`config.mk`:
```
export PLATFORM = asap7
export DESIGN_NAME = cache_set_assoc
export DESIGN_NICKNAME = d
export VERILOG_FILES = /design/src/rtl/cache_set_assoc.sv
export SDC_FILE = /design/constraint.sdc
export NUM_CORES = 1
export LEC_CHECK = 0
export BUFFER_PORTS_ARGS = -buffer_cell BUFx2_ASAP7_75t_R
export CAP_MARGIN = 10
export CORE_UTILIZATION = 45
export CORNER = BC
export DETAILED_ROUTE_END_ITERATION = 10
export SLEW_MARGIN = 20
export SYNTH_ARGS = -nofsm -noshare
export SYNTH_HDL_FRONTEND = slang
export SYNTH_SLANG_ARGS = --single-unit
```
`constraint.sdc`:
```
# times in ps, capacitances in fF
create_clock -name clk -period 320 [get_ports clk]
set_input_delay 48 -clock clk [delete_from_list [all_inputs] [get_ports clk]]
set_output_delay 48 -clock clk [all_outputs]
set_load 1 [all_outputs]
```
`src/rtl/cache_set_assoc.sv`:
```
// rtl/cache_set_assoc.sv - N-way set-associative tag-only cache with true-LRU replacement and flush
// Optional hit/miss statistics ports are enabled by defining CACHE_STATS_EN.
module cache_set_assoc #(
  parameter int ADDR_W   = 11,
  parameter int OFF_W    = 4,
  parameter int SET_W    = 3,
  parameter int WAYS     = 2,
  parameter int MISS_LAT = 4,
  localparam int WAY_W   = (WAYS > 1) ? $clog2(WAYS) : 1
) (
  input  logic              clk,
  input  logic              rst_n,
  input  logic              req_valid,
  input  logic [ADDR_W-1:0] req_addr,
  output logic              req_ready,
  input  logic              flush,
  output logic              resp_valid,
  output logic              resp_hit,
  output logic [WAY_W-1:0]  resp_way,
  output logic              busy
`ifdef CACHE_STATS_EN
  ,
  output logic [15:0]       hit_count,
  output logic [15:0]       miss_count
`endif
);

  localparam int TAG_W = ADDR_W - OFF_W - SET_W;
  localparam int NSETS = 1 << SET_W;
  localparam int CNT_W = (MISS_LAT > 1) ? $clog2(MISS_LAT) : 1;

  typedef enum logic [1:0] {S_IDLE, S_LOOKUP, S_REFILL, S_FLUSH} state_e;

  state_e             state_q, state_d;
  logic [TAG_W-1:0]   tag_q;
  logic [SET_W-1:0]   set_q;
  logic [SET_W-1:0]   fset_q;
  logic [CNT_W-1:0]   cnt_q;
  logic [WAY_W-1:0]   victim_q;

  logic [WAYS-1:0]    valid_q [NSETS];
  logic [TAG_W-1:0]   tags_q  [NSETS][WAYS];
  logic [WAY_W-1:0]   age_q   [NSETS][WAYS];

  logic               hit;
  logic [WAY_W-1:0]   hit_way;
  logic [WAY_W-1:0]   victim;
  logic               install;
  logic               touch_en;
  logic [WAY_W-1:0]   touch_way;
  logic               accept;
  logic               unused_offset;

  assign unused_offset = ^req_addr[OFF_W-1:0];
  assign accept        = (state_q == S_IDLE) && !flush && req_valid;
  assign install       = (state_q == S_REFILL) && (cnt_q == '0);
  assign touch_en      = install || ((state_q == S_LOOKUP) && hit);
  assign touch_way     = install ? victim_q : hit_way;

  // Descending loops let the lowest matching index win; an invalid way overrides the LRU pick.
  always_comb begin
    hit     = 1'b0;
    hit_way = '0;
    victim  = '0;
    for (int w = WAYS - 1; w >= 0; w--) begin
      if (valid_q[set_q][w] && (tags_q[set_q][w] == tag_q)) begin
        hit     = 1'b1;
        hit_way = WAY_W'(w);
      end
    end
    for (int w = WAYS - 1; w >= 0; w--) begin
      if (age_q[set_q][w] == WAY_W'(WAYS - 1)) victim = WAY_W'(w);
    end
    for (int w = WAYS - 1; w >= 0; w--) begin
      if (!valid_q[set_q][w]) victim = WAY_W'(w);
    end
  end

  always_ff @(posedge clk or negedge rst_n) begin
    if (!rst_n) state_q <= S_IDLE;
    else        state_q <= state_d;
  end

  always_comb begin
    state_d = state_q;
    case (state_q)
      S_IDLE:   if (flush) state_d = S_FLUSH;
                else if (req_valid) state_d = S_LOOKUP;
      S_LOOKUP: state_d = hit ? S_IDLE : S_REFILL;
      S_REFILL: if (cnt_q == '0) state_d = S_IDLE;
      S_FLUSH:  if (fset_q == SET_W'(NSETS - 1)) state_d = S_IDLE;
      default:  state_d = S_IDLE;
    endcase
  end

  always_comb begin
    req_ready  = 1'b0;
    resp_valid = 1'b0;
    resp_hit   = 1'b0;
    resp_way   = '0;
    busy       = 1'b1;
    case (state_q)
      S_IDLE: begin
        req_ready = 1'b1;
        busy      = 1'b0;
      end
      S_LOOKUP: if (hit) begin
        resp_valid = 1'b1;
        resp_hit   = 1'b1;
        resp_way   = hit_way;
      end
      S_REFILL: if (cnt_q == '0) begin
        resp_valid = 1'b1;
        resp_way   = victim_q;
      end
      default: ;
    endcase
  end

  always_ff @(posedge clk or negedge rst_n) begin
    if (!rst_n) begin
      tag_q    <= '0;
      set_q    <= '0;
      fset_q   <= '0;
      cnt_q    <= '0;
      victim_q <= '0;
      for (int s = 0; s < NSETS; s++) begin
        valid_q[s] <= '0;
        for (int w = 0; w < WAYS; w++) begin
          tags_q[s][w] <= '0;
          age_q[s][w]  <= WAY_W'(w);
        end
      end
    end else begin
      if (accept) begin
        tag_q <= req_addr[ADDR_W-1:OFF_W+SET_W];
        set_q <= req_addr[OFF_W+SET_W-1:OFF_W];
      end
      if ((state_q == S_IDLE) && flush) fset_q <= '0;
      if (state_q == S_FLUSH) begin
        fset_q          <= fset_q + 1'b1;
        valid_q[fset_q] <= '0;
        for (int w = 0; w < WAYS; w++) age_q[fset_q][w] <= WAY_W'(w);
      end
      if ((state_q == S_LOOKUP) && !hit) begin
        cnt_q    <= CNT_W'(MISS_LAT - 1);
        victim_q <= victim;
      end
      if (state_q == S_REFILL) cnt_q <= cnt_q - 1'b1;
      if (install) begin
        tags_q[set_q][victim_q]  <= tag_q;
        valid_q[set_q][victim_q] <= 1'b1;
      end
      // True-LRU: ways younger than the touched one age by one, touched way becomes youngest.
      if (touch_en) begin
        for (int w = 0; w < WAYS; w++) begin
          if (age_q[set_q][w] < age_q[set_q][touch_way]) age_q[set_q][w] <= age_q[set_q][w] + 1'b1;
        end
        age_q[set_q][touch_way] <= '0;
      end
    end
  end

`ifdef CACHE_STATS_EN
  logic [15:0] hit_count_q, miss_count_q;

  always_ff @(posedge clk or negedge rst_n) begin
    if (!rst_n) begin
      hit_count_q  <= '0;
      miss_count_q <= '0;
    end else if (resp_valid) begin
      if (resp_hit && (hit_count_q != 16'hFFFF))   hit_count_q  <= hit_count_q + 16'd1;
      if (!resp_hit && (miss_count_q != 16'hFFFF)) miss_count_q <= miss_count_q + 16'd1;
    end
  end

  assign hit_count  = hit_count_q;
  assign miss_count = miss_count_q;
`endif

endmodule

```
==> Implementation_results.wiki, run 1 <==
{| class="wikitable"
! Metric !! Value
|-
| Status || finished with violations
|-
| Violated checks || negative setup slack
|-
| Worst setup startpoint || set_q[1]
|-
| Utilization after layout || 53.3%
|-
| Final standard cell area without fillers || 111 sq um
|-
| Routed length on M2 || 866 microns
|-
| Final number of hold-violating endpoints || 0
|-
| Register area share after synthesis || 43.5%
|-
| Max Freq || 2730 MHz
|-
| Final setup violating endpoints || 3
|-
| Clock tree skew after final layout || 5.67 ps
|-
| Diode count || 0
|-
| Leakage Power || 57.0 nW
|-
| Complex-gate fraction of the synthesized area || 25.9%
|-
| Floorplan die area || 277 sq um
|-
| Cells taking the most area after synthesis || DFFASRHQNx1_ASAP7_75t_R 44%, NAND2x1_ASAP7_75t_R 6.3%, AOI21x1_ASAP7_75t_R 5.9%, AND3x1_ASAP7_75t_R 4.8%, OA21x2_ASAP7_75t_R 4.2%
|-
| Post-synthesis adder-cell area fraction || 0%
|-
| Setup repair after global routing missed its margin || true
|-
| Cell depth of the worst min-delay path || 2
|-
| Max H-tree Level || 3
|-
| Remaining global-route overflow || 0
|-
| Flops & latches, synth || 111
|-
| Path depth of the worst reg2reg path || 12
|-
| Reg-to-reg critical path startpoint || set_q[1]
|-
| Maximum resistive drop on vdd || 6.03 mV
|-
| Sum of routed wire length over all layers || 2280 microns
|-
| Max Root-Sink Buffers || 2
|-
| Largest area contributor in the netlist || DFFASRHQNx1_ASAP7_75t_R
|-
| CP Launch Type || register
|-
| Number of distinct library cell variants in the gate-level netlist after synthesis || 46
|-
| Reg2reg end || age_q[15]
|-
| First drt pass iteration count || 4
|-
| Critical path start-end classification || register to output pin
|-
| CTS Hold Bufs || 0
|-
| Maxcap violations || 0
|-
| Share of final-layout standard cells stronger than drive strength 1 || 29.2%
|-
| Die Ht || 16.7 microns
|-
| Net switching power figure || 1.18 mW
|-
| DP Worst Slack || 4.13 ps
|-
| Vias in the first global route || 6120
|-
| All-layer global routing usage || 9.91%
|-
| Average cell area after synthesis || 0.146 sq um
|-
| Worst-case register-to-register setup slack || 7 ps
|-
| Final routed DRC violation total || 0
|-
| Fin nets || 833
|-
| Yosys top cell area share || 43.5%
|-
| Dpl cells || 883
|-
| Placeable core region || 209 sq um
|-
| Clock tree from TritonCTS || built
|-
| Effective utilization at floorplan || 46.3%
|-
| Total I/O pin count || 20
|-
| Combinational Power Share || 57.1%
|-
| Worst min-delay path endpoint || tag_q[1]
|-
| Critical path endpoint category || output pin
|-
| Root buffer cell || BUFx4_ASAP7_75t_R
|-
| Final Max Tran Viols || 0
|-
| Final HPWL from detailed placement || 1570 microns
|-
| Maximum fanout encountered on the critical timing path || 8
|-
| Internal Pwr Total || 1.51 mW
|-
| WL M4 || 278 microns
|-
| Class of the worst hold path || primary input to register
|-
| Measured slew at the worst slew-check pin || 136 ps
|-
| Fraction of registers with async set or reset after synthesis || 100%
|-
| Worst Path Arrival || 318 ps
|-
| Final setup TNS || -129 ps
|-
| Net switching share of the total power || 43.9%
|-
| Die boundary width || 16.7 microns
|-
| Synthesis-to-layout area growth || 15.1%
|-
| Primary flip-flop cell chosen by synthesis mapping || DFFASRHQNx1_ASAP7_75t_R
|-
| Ratio of total power to cell area || 24100 nW/um^2
|-
| Last weighted congestion value of the routability-driven placer || 0.584
|-
| Clock transition at the registers of the reported paths || 27 ps
|-
| Largest family of logic cells by synthesized area || compound AO/OA/AOI/OAI gates
|-
| Overall power consumption || 2.68 mW
|-
| Number of cells produced by synthesis || 662
|-
| Clk network pwr share || 10.9%
|-
| Avg WL per Cell || 2.45 microns
|-
| Top Layer Used || M6
|-
| Wire length on M3 || 1110 microns
|-
| Post-synthesis share of cell area spent on and, or, nand and nor gates || 23.4%
|-
| Final Hold Slack || 4.30 ps
|-
| Num CTS Buffers || 9
|-
| Via-per-instance ratio || 7.55
|-
| DR vias || 7013
|-
| Clock period minus final worst setup slack || 366 ps
|-
| Min-Delay Startpoint || req_addr[8]
|-
| Mapped cell area || 96.7 sq um
|-
| Wire length of the first global-routing pass || 3450 microns
|-
| Fin cells || 929
|-
| PortBufs || 15
|-
| Count of antenna-violating nets left after detailed routing || 0
|-
| Parity-gate share of the synthesized area counting xor and xnor cells || 0.332%
|-
| Required time of the critical path || 272 ps
|-
| Maximum number of pins on one net before global-route repair || 69
|-
| Final Cycle Share || 114%
|-
| Smallest setup slack after layout || -45.7 ps
|-
| Area after detailed placement || 106 sq um
|-
| DR iter-0 viols || 138
|-
| Number of sinks driven by the clock tree || 111
|-
| Reg power frac || 32.0%
|-
| Row count || 53
|-
| Worst rel slew slack || 57.6%
|-
| Clk Latency, worst-skew pair || 53 ps
|-
| Synth warn || 1
|}
flip-flops by register name (all words and copies together), names as in the netlist:
register	cells
age_q	16
fset_q	3
cnt_q	2
tags_q	64
set_q	3
valid_q	16
state_q	2
tag_q	4
victim_q	1
area by class of cell:
cell class	count	area [sq um]
Clock buffer	11	1.27
Clock inverter	5	0.467
Fill cell	1105	97.4
Inverter	48	2.22
Multi-Input combinational cell	449	48.4
Sequential cell	111	42.1
Tap cell	106	3.09
Tie cell	111	4.86
Timing Repair Buffer	88	8.92
layout by cell type, fill, tap and decap left out, drive strengths merged, types with 26 or more instances in the layout:
cell type and instances:
TIEHI 111, OR3 35, DFFASRHQN 111, BUF 99, AOI21 49, OAI21 30, NAND2 70, AND3 54
OA21 40, INV 53, NOR2 26
power by group through the flow:
stage	logic, mW	clock network (mW)	registers, mW
2_1_floorplan	1.17	0	0.825
3_3_place_gp	1.34	0	0.870
3_5_place_dp	1.35	0	0.872
4_1_cts	1.51	0.297	0.857
5_1_grt	1.59	0.310	0.869
6_report	1.53	0.293	0.859
cells by family after synthesis:
family / Yosys count
AND/OR/NAND/NOR: 245
AO/OA/AOI/OAI: 201
flip-flops: 111
buffers and inverters: 102
XOR/XNOR: 2
other: 1
worst max-delay path, stage by stage, from the launching register on:
cell                     delay, ps
DFFASRHQNx1_ASAP7_75t_R         57
BUFx6f_ASAP7_75t_R              23
INVx5_ASAP7_75t_R               11
AND3x2_ASAP7_75t_R              22
AO221x1_ASAP7_75t_R             23
AOI21x1_ASAP7_75t_R             10
OR5x2_ASAP7_75t_R               50
OR3x2_ASAP7_75t_R               30
AND2x4_ASAP7_75t_R              16
INVx2_ASAP7_75t_R                4
BUFx3_ASAP7_75t_R               11
cell usage after synthesis, types with 3 or more instances:
master                     n
AND2x2_ASAP7_75t_R        15
AND2x4_ASAP7_75t_R         3
AND3x1_ASAP7_75t_R        53
AND4x1_ASAP7_75t_R         4
AO21x1_ASAP7_75t_R        14
AO221x1_ASAP7_75t_R        7
AO31x2_ASAP7_75t_R         5
AO32x1_ASAP7_75t_R         6
AO33x2_ASAP7_75t_R         4
AOI21x1_ASAP7_75t_R       49
AOI22x1_ASAP7_75t_R        4
BUFx2_ASAP7_75t_R         39
BUFx3_ASAP7_75t_R         10
BUFx6f_ASAP7_75t_R         4
DFFASRHQNx1_ASAP7_75t_R  111
INVx1_ASAP7_75t_R         45
NAND2x1_ASAP7_75t_R       70
NOR2x1_ASAP7_75t_R        25
NOR3x1_ASAP7_75t_R         5
OA211x2_ASAP7_75t_R       14
OA21x2_ASAP7_75t_R        40
OA22x2_ASAP7_75t_R         9
OA31x2_ASAP7_75t_R         8
OAI21x1_ASAP7_75t_R       30
OAI22x1_ASAP7_75t_R        3
OR2x2_ASAP7_75t_R         19
OR3x1_ASAP7_75t_R         34
OR4x1_ASAP7_75t_R         10
worst max-delay path by stage:
stage	end	cells past startpoint
floorplan	resp_hit	10
global placement	resp_hit	10
finish	resp_hit	10
global route	resp_way	11
detailed placement	resp_hit	10
CTS	resp_way	10
layer usage:
metal | vias up | track usage [%]
M7 | - | 0
M3 | 473 | 19.4
M5 | 4 | 1.55
M4 | 33 | 2.52
M1 | 2516 | -
M2 | 3987 | 25.0
M6 | 0 | 0
timing repair:
action,4_1_cts,5_1_grt
gates resized for setup,24,7
endpoints found under the setup margin,3,5
gates cloned,7,0
setup buffers,20,4
pin swaps,13,10
(Power assumes the default switching activity.)
==> inputs of run 2 (changes only) <==
Settings changed: CORE_MARGIN set to 1.2.
==> run 2 against run 1 <==
Compared with the run above: the run still ends with negative setup slack unresolved; clock power is 1% higher; design area is 0.14% higher; sequential cell count stayed put; clock skew is 0.81 ps lower; non-clock buffer count is 2 higher; cell count stayed put; critical path depth is 1 higher; power is 0.19% lower; utilization is 0.077 points higher; register-to-register slack hardly changed; sequential power is 0.8% higher; sequential share of layout area is 0.054 points lower; critical path type unchanged; largest power group unchanged; highest routed layer is now M5.
==> Implementation_results.wiki, run 2 (synthesis results as in run 1) <==
{| class="wikitable"
! Metric !! Value
|-
| Status || finished with violations (unchanged)
|-
| Violated checks || negative setup slack (unchanged)
|-
| GRT busiest layer || M2 (unchanged)
|-
| Maximum number of pins on one net before global-route repair || 36 (was 69)
|-
| Last weighted congestion value of the routability-driven placer || 0.609 (was 0.584)
|-
| Die Ht || 17.1 microns (was 16.7 microns)
|-
| M4 Use GR || 1.86% (was 2.52%)
|-
| Effective utilization at floorplan || 46.3% (unchanged)
|-
| All-layer global routing usage || 9.57% (was 9.91%)
|-
| Fin cells || 929 (unchanged)
|-
| Clock period minus final worst setup slack || 361 ps (was 366 ps)
|-
| Critical path start-end classification || register to output pin (unchanged)
|-
| Max Root-Sink Buffers || 2 (unchanged)
|-
| Final Max Tran Viols || 0 (unchanged)
|-
| Cell depth of the worst min-delay path || 2 (unchanged)
|-
| First drt pass iteration count || 4 (unchanged)
|-
| Required time of the critical path || 272 ps (about the same)
|-
| WL M4 || 214 microns (was 278 microns)
|-
| Critical path endpoint category || output pin (unchanged)
|-
| Clock tree from TritonCTS || built (unchanged)
|-
| Maximum resistive drop on vdd || 6.33 mV (was 6.03 mV)
|-
| Clk Latency, worst-skew pair || 52 ps (was 53 ps)
|-
| Num CTS Buffers || 9 (unchanged)
|-
| Worst rel slew slack || 54.8% (was 57.6%)
|-
| Leading cell types in the layout, fill and taps excluded || 111 x DFFASRHQNx1_ASAP7_75t_R, 111 x TIEHIx1_ASAP7_75t_R, 68 x NAND2x1_ASAP7_75t_R, 61 x BUFx3_ASAP7_75t_R, 53 x AND3x1_ASAP7_75t_R (was 111 x DFFASRHQNx1_ASAP7_75t_R, 111 x TIEHIx1_ASAP7_75t_R, 69 x NAND2x1_ASAP7_75t_R, 59 x BUFx3_ASAP7_75t_R, 53 x AND3x1_ASAP7_75t_R)
|-
| Leakage Power || 57.4 nW (was 57.0 nW)
|-
| Overall power consumption || 2.68 mW (about the same)
|-
| Number of sinks driven by the clock tree || 111 (unchanged)
|-
| Maxcap violations || 0 (unchanged)
|-
| Avg WL per Cell || 2.40 microns (was 2.45 microns)
|-
| Root buffer cell || BUFx4_ASAP7_75t_R (unchanged)
|-
| Vias in the first global route || 6240 (was 6120)
|-
| Setup repair after global routing missed its margin || true (unchanged)
|-
| CP Launch Type || register (unchanged)
|-
| Final number of hold-violating endpoints || 0 (unchanged)
|-
| Area after detailed placement || 106 sq um (about the same)
|-
| Clock transition at the registers of the reported paths || 24 ps (was 27 ps)
|-
| Largest registers || tags_q: 64 flops, age_q: 16 flops, valid_q: 16 flops (unchanged)
|-
| Dpl cells || 890 (was 883)
|-
| CTS Hold Bufs || 0 (unchanged)
|-
| Routed length on M2 || 894 microns (was 866 microns)
|-
| Ratio of total power to cell area || 24000 nW/um^2 (was 24100 nW/um^2)
|-
| Reg power frac || 32.3% (was 32.0%)
|-
| DR iter-0 viols || 219 (was 138)
|-
| Flip-flop count of the largest register after layout || 64 (unchanged)
|-
| DR vias || 7095 (was 7013)
|-
| Register with the highest flop count || tags_q (unchanged)
|-
| Floorplan die area || 291 sq um (was 277 sq um)
|-
| Final HPWL from detailed placement || 1630 microns (was 1570 microns)
|-
| Net switching power figure || 1.16 mW (was 1.18 mW)
|-
| Share of final-layout standard cells stronger than drive strength 1 || 29.5% (was 29.2%)
|-
| Final routed DRC violation total || 0 (unchanged)
|-
| Final Cycle Share || 113% (was 114%)
|-
| Final setup violating endpoints || 3 (unchanged)
|-
| Worst Path Arrival || 313 ps (was 318 ps)
|-
| Max Freq || 2770 MHz (was 2730 MHz)
|-
| Max H-tree Level || 3 (unchanged)
|-
| Fin nets || 834 (was 833)
|-
| Smallest setup slack after layout || -41.4 ps (was -45.7 ps)
|-
| Net switching share of the total power || 43.2% (was 43.9%)
|-
| Sum of routed wire length over all layers || 2230 microns (was 2280 microns)
|-
| Row count || 53 (unchanged)
|-
| Class of the worst hold path || primary input to register (unchanged)
|-
| Combinational Power Share || 56.6% (was 57.1%)
|-
| PortBufs || 15 (unchanged)
|-
| M3 usage in global routing || 18.9% (was 19.4%)
|-
| Die boundary width || 17.1 microns (was 16.7 microns)
|-
| Path depth of the worst reg2reg path || 13 (was 12)
|-
| Clk network pwr share || 11.1% (was 10.9%)
|-
| Placeable core region || 209 sq um (unchanged)
|-
| Final standard cell area without fillers || 111 sq um (about the same)
|-
| Total I/O pin count || 20 (unchanged)
|-
| Clock tree skew after final layout || 4.86 ps (was 5.67 ps)
|-
| M2 usage || 24.1% (was 25.0%)
|-
| Count of antenna-violating nets left after detailed routing || 0 (unchanged)
|-
| Measured slew at the worst slew-check pin || 145 ps (was 136 ps)
|-
| Wire length of the first global-routing pass || 3450 microns (about the same)
|-
| Via-per-instance ratio || 7.64 (was 7.55)
|-
| Internal Pwr Total || 1.52 mW (was 1.51 mW)
|-
| Wire length on M3 || 1100 microns (was 1110 microns)
|-
| Diode count || 0 (unchanged)
|-
| Maximum fanout encountered on the critical timing path || 5 (was 8)
|-
| Remaining global-route overflow || 0 (unchanged)
|-
| Synthesis-to-layout area growth || 15.3% (was 15.1%)
|}
run 2: per-stage QoR:
stage / setup WS [ps] / hold WS [ps] / util, % / setup TNS (ps)
2_1_floorplan: 24.4 / 22.2 / - / 0
3_5_place_dp: 6.95 / 37.7 / 50.9 / 0
5_1_grt: -50.3 / 3.14 / 53.4 / -134
4_1_cts: -41.7 / 5.23 / 53.1 / -112
3_3_place_gp: 7.34 / 37.0 / 50.9 / 0
6_report: -41.4 / 7.02 / 53.4 / -106
run 2: worst paths after layout:
| kind | start | end | slack (ps) |
|---|---|---|---|
| min reg2reg | valid_q[0] | valid_q[0] | 37 |
| min | req_addr[10] | tag_q[3] | 7 |
| max in group asynchronous | rst_n | tags_q[30] | 221 |
| max reg2reg | set_q[0] | age_q[8] | 8 |
| min in group asynchronous | rst_n | tags_q[25] | 19 |
| max | set_q[0] | resp_hit | -41 |
run 2: final cells by class:
type | instances | area [sq um]
Tap cell | 106 | 3.09
Sequential cell | 111 | 42.1
Clock inverter | 3 | 0.277
Tie cell | 111 | 4.86
Multi-Input combinational cell | 448 | 48.3
Timing Repair Buffer | 90 | 9.16
Fill cell | 1086 | 97.2
Inverter | 48 | 2.22
Clock buffer | 12 | 1.46
run 2: power groups by stage:
stage          clock network (mW)  registers, mW  logic, mW
3_5_place_dp                    0          0.880       1.36
3_3_place_gp                    0          0.880       1.35
5_1_grt                     0.313          0.879       1.57
6_report                    0.297          0.866       1.52
2_1_floorplan                   0          0.825       1.17
4_1_cts                     0.300          0.866       1.49
run 2: routing by layer:
metal  vias up  share of wire, %
M1        2516                 -
M2        4112                40
M5           0               1.2
M3         443                49
M7           -                 0
M4          24               9.6
M6           0                 0
run 2: timing repair:
action / in CTS / in global routing
pin swaps: 15 / 13
endpoints found under the setup margin: 3 / 4
gates cloned: 2 / 1
resized for setup: 22 / 6
setup buffers: 18 / 4
run 2: worst max-delay path: stages, from the launching register on:
cell and delay, ps:
DFFASRHQNx1_ASAP7_75t_R 49, BUFx6f_ASAP7_75t_R 18, BUFx12f_ASAP7_75t_R 14, OR2x6_ASAP7_75t_R 17
OAI22x1_ASAP7_75t_R 8, AO222x2_ASAP7_75t_R 33, OA21x2_ASAP7_75t_R 18, OR4x2_ASAP7_75t_R 40
OR3x2_ASAP7_75t_R 29, AND2x4_ASAP7_75t_R 15, INVx2_ASAP7_75t_R 4, BUFx3_ASAP7_75t_R 11
==> inputs of run 3 (changes only) <==
Settings changed: ABC_AREA set to 1.
==> run 3 against run 2 <==
Compared with the run above: the run still ends with negative setup slack unresolved; sequential power grew 0.5%; highest routed layer unchanged; design area shrank 1.5%; non-clock buffer count shrank 45; register-to-register slack lost 10 ps; critical path depth grew 3; utilization shrank 0.99 points; worst setup slack gained 7.0 ps.
==> Implementation_results.wiki, run 3 <==
{| class="wikitable"
! Metric !! Value
|-
| Last weighted congestion value of the routability-driven placer || 0.561 (was 0.609)
|-
| Setup repair after global routing missed its margin || true (unchanged)
|-
| Worst rel slew slack || 53.6% (was 54.8%)
|-
| Smallest setup slack after layout || -34.5 ps (was -41.4 ps)
|-
| Maximum number of pins on one net before global-route repair || 37 (was 36)
|-
| Wire length of the first global-routing pass || 3210 microns (was 3450 microns)
|-
| Leading cell types in the layout, fill and taps excluded || 135 x NOR2x1_ASAP7_75t_R, 111 x DFFASRHQNx1_ASAP7_75t_R, 111 x TIEHIx1_ASAP7_75t_R, 92 x AO21x1_ASAP7_75t_R, 91 x NAND2x1_ASAP7_75t_R (was 111 x DFFASRHQNx1_ASAP7_75t_R, 111 x TIEHIx1_ASAP7_75t_R, 68 x NAND2x1_ASAP7_75t_R, 61 x BUFx3_ASAP7_75t_R, 53 x AND3x1_ASAP7_75t_R)
|-
| Register area share after synthesis || 43.2% (was 43.5%)
|-
| First drt pass iteration count || 4 (unchanged)
|-
| Flip-flop count of the largest register after layout || 64 (unchanged)
|-
| Clock tree from TritonCTS || built (unchanged)
|-
| Final routed DRC violation total || 0 (unchanged)
|-
| Cells taking the most area after synthesis || DFFASRHQNx1_ASAP7_75t_R 43%, NOR2x1_ASAP7_75t_R 12%, NAND2x1_ASAP7_75t_R 9.1%, AO21x1_ASAP7_75t_R 8.3%, AOI21x1_ASAP7_75t_R 4.1% (was DFFASRHQNx1_ASAP7_75t_R 44%, NAND2x1_ASAP7_75t_R 6.3%, AOI21x1_ASAP7_75t_R 5.9%, AND3x1_ASAP7_75t_R 4.8%, OA21x2_ASAP7_75t_R 4.2%)
|-
| Commonest non-fill, non-tap cell in the layout || NOR2x1_ASAP7_75t_R
|-
| Status || finished with violations (unchanged)
|-
| Clock tree skew after final layout || 4.78 ps (was 4.86 ps)
|-
| Ordered list of cells on the worst path || BUFx10, INVx13, BUFx6f, NOR2x1, OAI21x1, AOI21x1, NOR2x1, XOR2x2, NAND2x2, NOR2x2, BUFx6f, NOR2x2, AO32x1, BUFx3 (was BUFx6f, BUFx12f, OR2x6, OAI22x1, AO222x2, OA21x2, OR4x2, OR3x2, AND2x4, INVx2, BUFx3)
|-
| Area of the multi-input gates || 49.2 sq um (was 48.3 sq um)
|-
| Maximum resistive drop on vdd || 7.04 mV (was 6.33 mV)
|-
| Leakage Power || 55.0 nW (was 57.4 nW)
|-
| Remaining global-route overflow || 0 (unchanged)
|-
| Critical path start-end classification || register to output pin (unchanged)
|-
| Wire length on M3 || 1000 microns (was 1100 microns)
|-
| Final Cycle Share || 111% (was 113%)
|-
| Cell depth of the worst min-delay path || 2 (unchanged)
|-
| Effective utilization at floorplan || 46.5% (was 46.3%)
|-
| Ratio of total power to cell area || 24100 nW/um^2 (was 24000 nW/um^2)
|-
| Clock transition at the registers of the reported paths || 23 ps (was 24 ps)
|-
| Maximum fanout encountered on the critical timing path || 18 (was 5)
|-
| Final Max Tran Viols || 0 (unchanged)
|-
| Sum of routed wire length over all layers || 2050 microns (was 2230 microns)
|-
| Class of the worst hold path || primary input to register (unchanged)
|-
| Fraction of registers with async set or reset after synthesis || 100% (unchanged)
|-
| All-layer global routing usage || 8.49% (was 9.57%)
|-
| Required time of the critical path || 272 ps (about the same)
|-
| Delay of the slowest cell on the worst path || 45 ps (was 49 ps)
|-
| Register with the highest flop count || tags_q (unchanged)
|-
| DR iter-0 viols || 86 (was 219)
|-
| Number of sinks driven by the clock tree || 111 (unchanged)
|-
| Primary flip-flop cell chosen by synthesis mapping || DFFASRHQNx1_ASAP7_75t_R (unchanged)
|-
| Violated checks || negative setup slack (unchanged)
|-
| Maxcap violations || 0 (unchanged)
|-
| Die Ht || 17.1 microns (about the same)
|-
| Root buffer cell || BUFx4_ASAP7_75t_R (unchanged)
|-
| Register Area || 42.1 sq um (unchanged)
|-
| Share of final-layout standard cells stronger than drive strength 1 || 15.1% (was 29.5%)
|-
| Max H-tree Level || 3 (unchanged)
|-
| Most instantiated library cell after synthesis || NOR2x1_ASAP7_75t_R (was DFFASRHQNx1_ASAP7_75t_R)
|-
| Largest registers || tags_q: 64 flops, age_q: 16 flops, valid_q: 16 flops (unchanged)
|-
| WL M4 || 163 microns (was 214 microns)
|-
| Synth top cells by count || 137 x NOR2x1_ASAP7_75t_R, 111 x DFFASRHQNx1_ASAP7_75t_R, 101 x NAND2x1_ASAP7_75t_R (was 111 x DFFASRHQNx1_ASAP7_75t_R, 70 x NAND2x1_ASAP7_75t_R, 53 x AND3x1_ASAP7_75t_R)
|-
| Top Layer Used || M5 (unchanged)
|-
| Total I/O pin count || 20 (unchanged)
|-
| Clock period minus final worst setup slack || 354 ps (was 361 ps)
|-
| Row count || 53 (unchanged)
|-
| Fin nets || 862 (was 834)
|-
| Largest area contributor in the netlist || DFFASRHQNx1_ASAP7_75t_R (unchanged)
|-
| Average cell area after synthesis || 0.138 sq um (was 0.146 sq um)
|-
| Routed length on M2 || 863 microns (was 894 microns)
|-
| Mapped cell area || 97.4 sq um (was 96.7 sq um)
|-
| Number of distinct library cell variants in the gate-level netlist after synthesis || 36 (was 46)
|-
| Path depth of the worst reg2reg path || 18 (was 13)
|-
| Final setup TNS || -95.6 ps (was -106 ps)
|-
| Synthesis-to-layout area growth || 12.7% (was 15.3%)
|-
| Max Freq || 2820 MHz (was 2770 MHz)
|-
| Vias in the first global route || 5864 (was 6240)
|-
| Synth warn || 1 (unchanged)
|-
| Measured slew at the worst slew-check pin || 148 ps (was 145 ps)
|-
| CP Launch Type || register (unchanged)
|-
| Critical path endpoint category || output pin (unchanged)
|-
| Slowest-stage cell, CP || DFFASRHQNx1_ASAP7_75t_R (unchanged)
|-
| Worst Path Arrival || 306 ps (was 313 ps)
|-
| Die boundary width || 17.1 microns (about the same)
|-
| Diode count || 0 (unchanged)
|-
| Avg WL per Cell || 2.14 microns (was 2.40 microns)
|-
| Overall power consumption || 2.65 mW (was 2.68 mW)
|-
| Flops & latches, synth || 111 (unchanged)
|-
| Number of cells produced by synthesis || 706 (was 662)
|-
| Placeable core region || 209 sq um (about the same)
|-
| Count of fill cells added during filler insertion || 1118 (was 1086)
|-
| Via-per-instance ratio || 6.82 (was 7.64)
|-
| Final HPWL from detailed placement || 1420 microns (was 1630 microns)
|-
| Final number of hold-violating endpoints || 0 (unchanged)
|-
| PortBufs || 15 (unchanged)
|-
| Count of antenna-violating nets left after detailed routing || 0 (unchanged)
|-
| Yosys top cell area share || 43.2% (was 43.5%)
|-
| Clk Latency, worst-skew pair || 53 ps (was 52 ps)
|-
| Max Root-Sink Buffers || 2 (unchanged)
|-
| Floorplan die area || 293 sq um (was 291 sq um)
|-
| Final setup violating endpoints || 4 (was 3)
|-
| DR vias || 6532 (was 7095)
|-
| Num CTS Buffers || 9 (unchanged)
|}
-- run 3: changes by cell type in the layout (fill, tap and decap cells not counted), moves of 13 or more --
cell                 previous run  this run
OA211x2_ASAP7_75t_R            14         1
NAND3x1_ASAP7_75t_R             0        14
NOR2x1_ASAP7_75t_R             24       135
INVx1_ASAP7_75t_R              43        68
OR3x1_ASAP7_75t_R              34         0
NAND2x1_ASAP7_75t_R            68        91
BUFx3_ASAP7_75t_R              61        20
OR2x2_ASAP7_75t_R              18         2
AOI21x1_ASAP7_75t_R            49        34
AO21x1_ASAP7_75t_R             14        92
AND3x1_ASAP7_75t_R             53         8
OA21x2_ASAP7_75t_R             40         9
-- run 3: logic make-up (layout without fill, tap and decap cells) --
kind of cell	after synthesis	count (layout)	share of synthesized area (%)
xor gates and xnor gates	2	2	0.329
buffers and inverters	102	138	7.06
other	1	111	0.0449
AOI/OAI and AO/OA	183	183	19.5
DFF	111	111	43.2
and+or+nand+nor	307	307	29.9
-- run 3: worst paths after layout --
check / slack (ps) / endpoint / from
worst min-delay path: 9 / set_q[0] / req_addr[4]
worst min register to register: 44 / cnt_q[0] / cnt_q[0]
worst max-delay path: -34 / resp_way / set_q[0]
min in group asynchronous: 12 / fset_q[2] / rst_n
max in group asynchronous: 210 / tags_q[29] / rst_n
worst max register to register: -3 / age_q[6] / set_q[0]
-- run 3: power by group --
group          internal (mW)  switching (mW)  leakage (nW)  total, mW
sequential             0.701           0.168          11.9      0.870
combinational          0.585           0.896          41.8       1.48
clock                  0.108           0.186          1.36      0.295
-- run 3: stage by stage --
step	util (%)	hold WS (ps)	cell area, sq um	cells	worst slack (ps)
after global routing	52.4	5.62	110	958	-48.5
final	52.4	8.95	110	958	-34.5
after detailed placement	50.2	44.3	105	931	8.32
after CTS	52.1	7.32	109	955	-34.9
after floorplan	-	22.2	102	816	34.4
after global placement	50.2	42.6	105	931	9.57
-- run 3: layer usage --
layer | vias to the layer above | GRT usage, %
M5 | 0 | 0.948
M3 | 334 | 17.1
M7 | - | 0
M2 | 3737 | 21.4
M1 | 2444 | -
M6 | 0 | 0
M4 | 17 | 1.91
-- run 3: worst max-delay path, delay by kind of cell, from the launching register on --
family | cells | cell delay, ps
DFF | 1 | 45
and+or+nand+nor | 5 | 47
buffers and inverters | 5 | 80
xor gates and xnor gates | 1 | 28
AOI/OAI and AO/OA | 3 | 42
-- run 3: repair_timing --
item	4_1_cts	5_1_grt
hold buffers	0	0
setup buffers	6	2
cloned	2	1
resized for setup	26	15
endpoints found under the setup margin	3	17
pin swaps	1	11
-- run 3: final cells by class --
type                       instances  share of cell area, %
multi-input combinational        492                   44.8
sequential                       111                   38.3
tie                              111                   4.42
timing repair buffer              45                   4.38
inverter                          76                   3.33
tap                              106                   2.82
clock buffer                      11                   1.16
clock inverter                     5                  0.624
timing repair inverter             1                  0.133
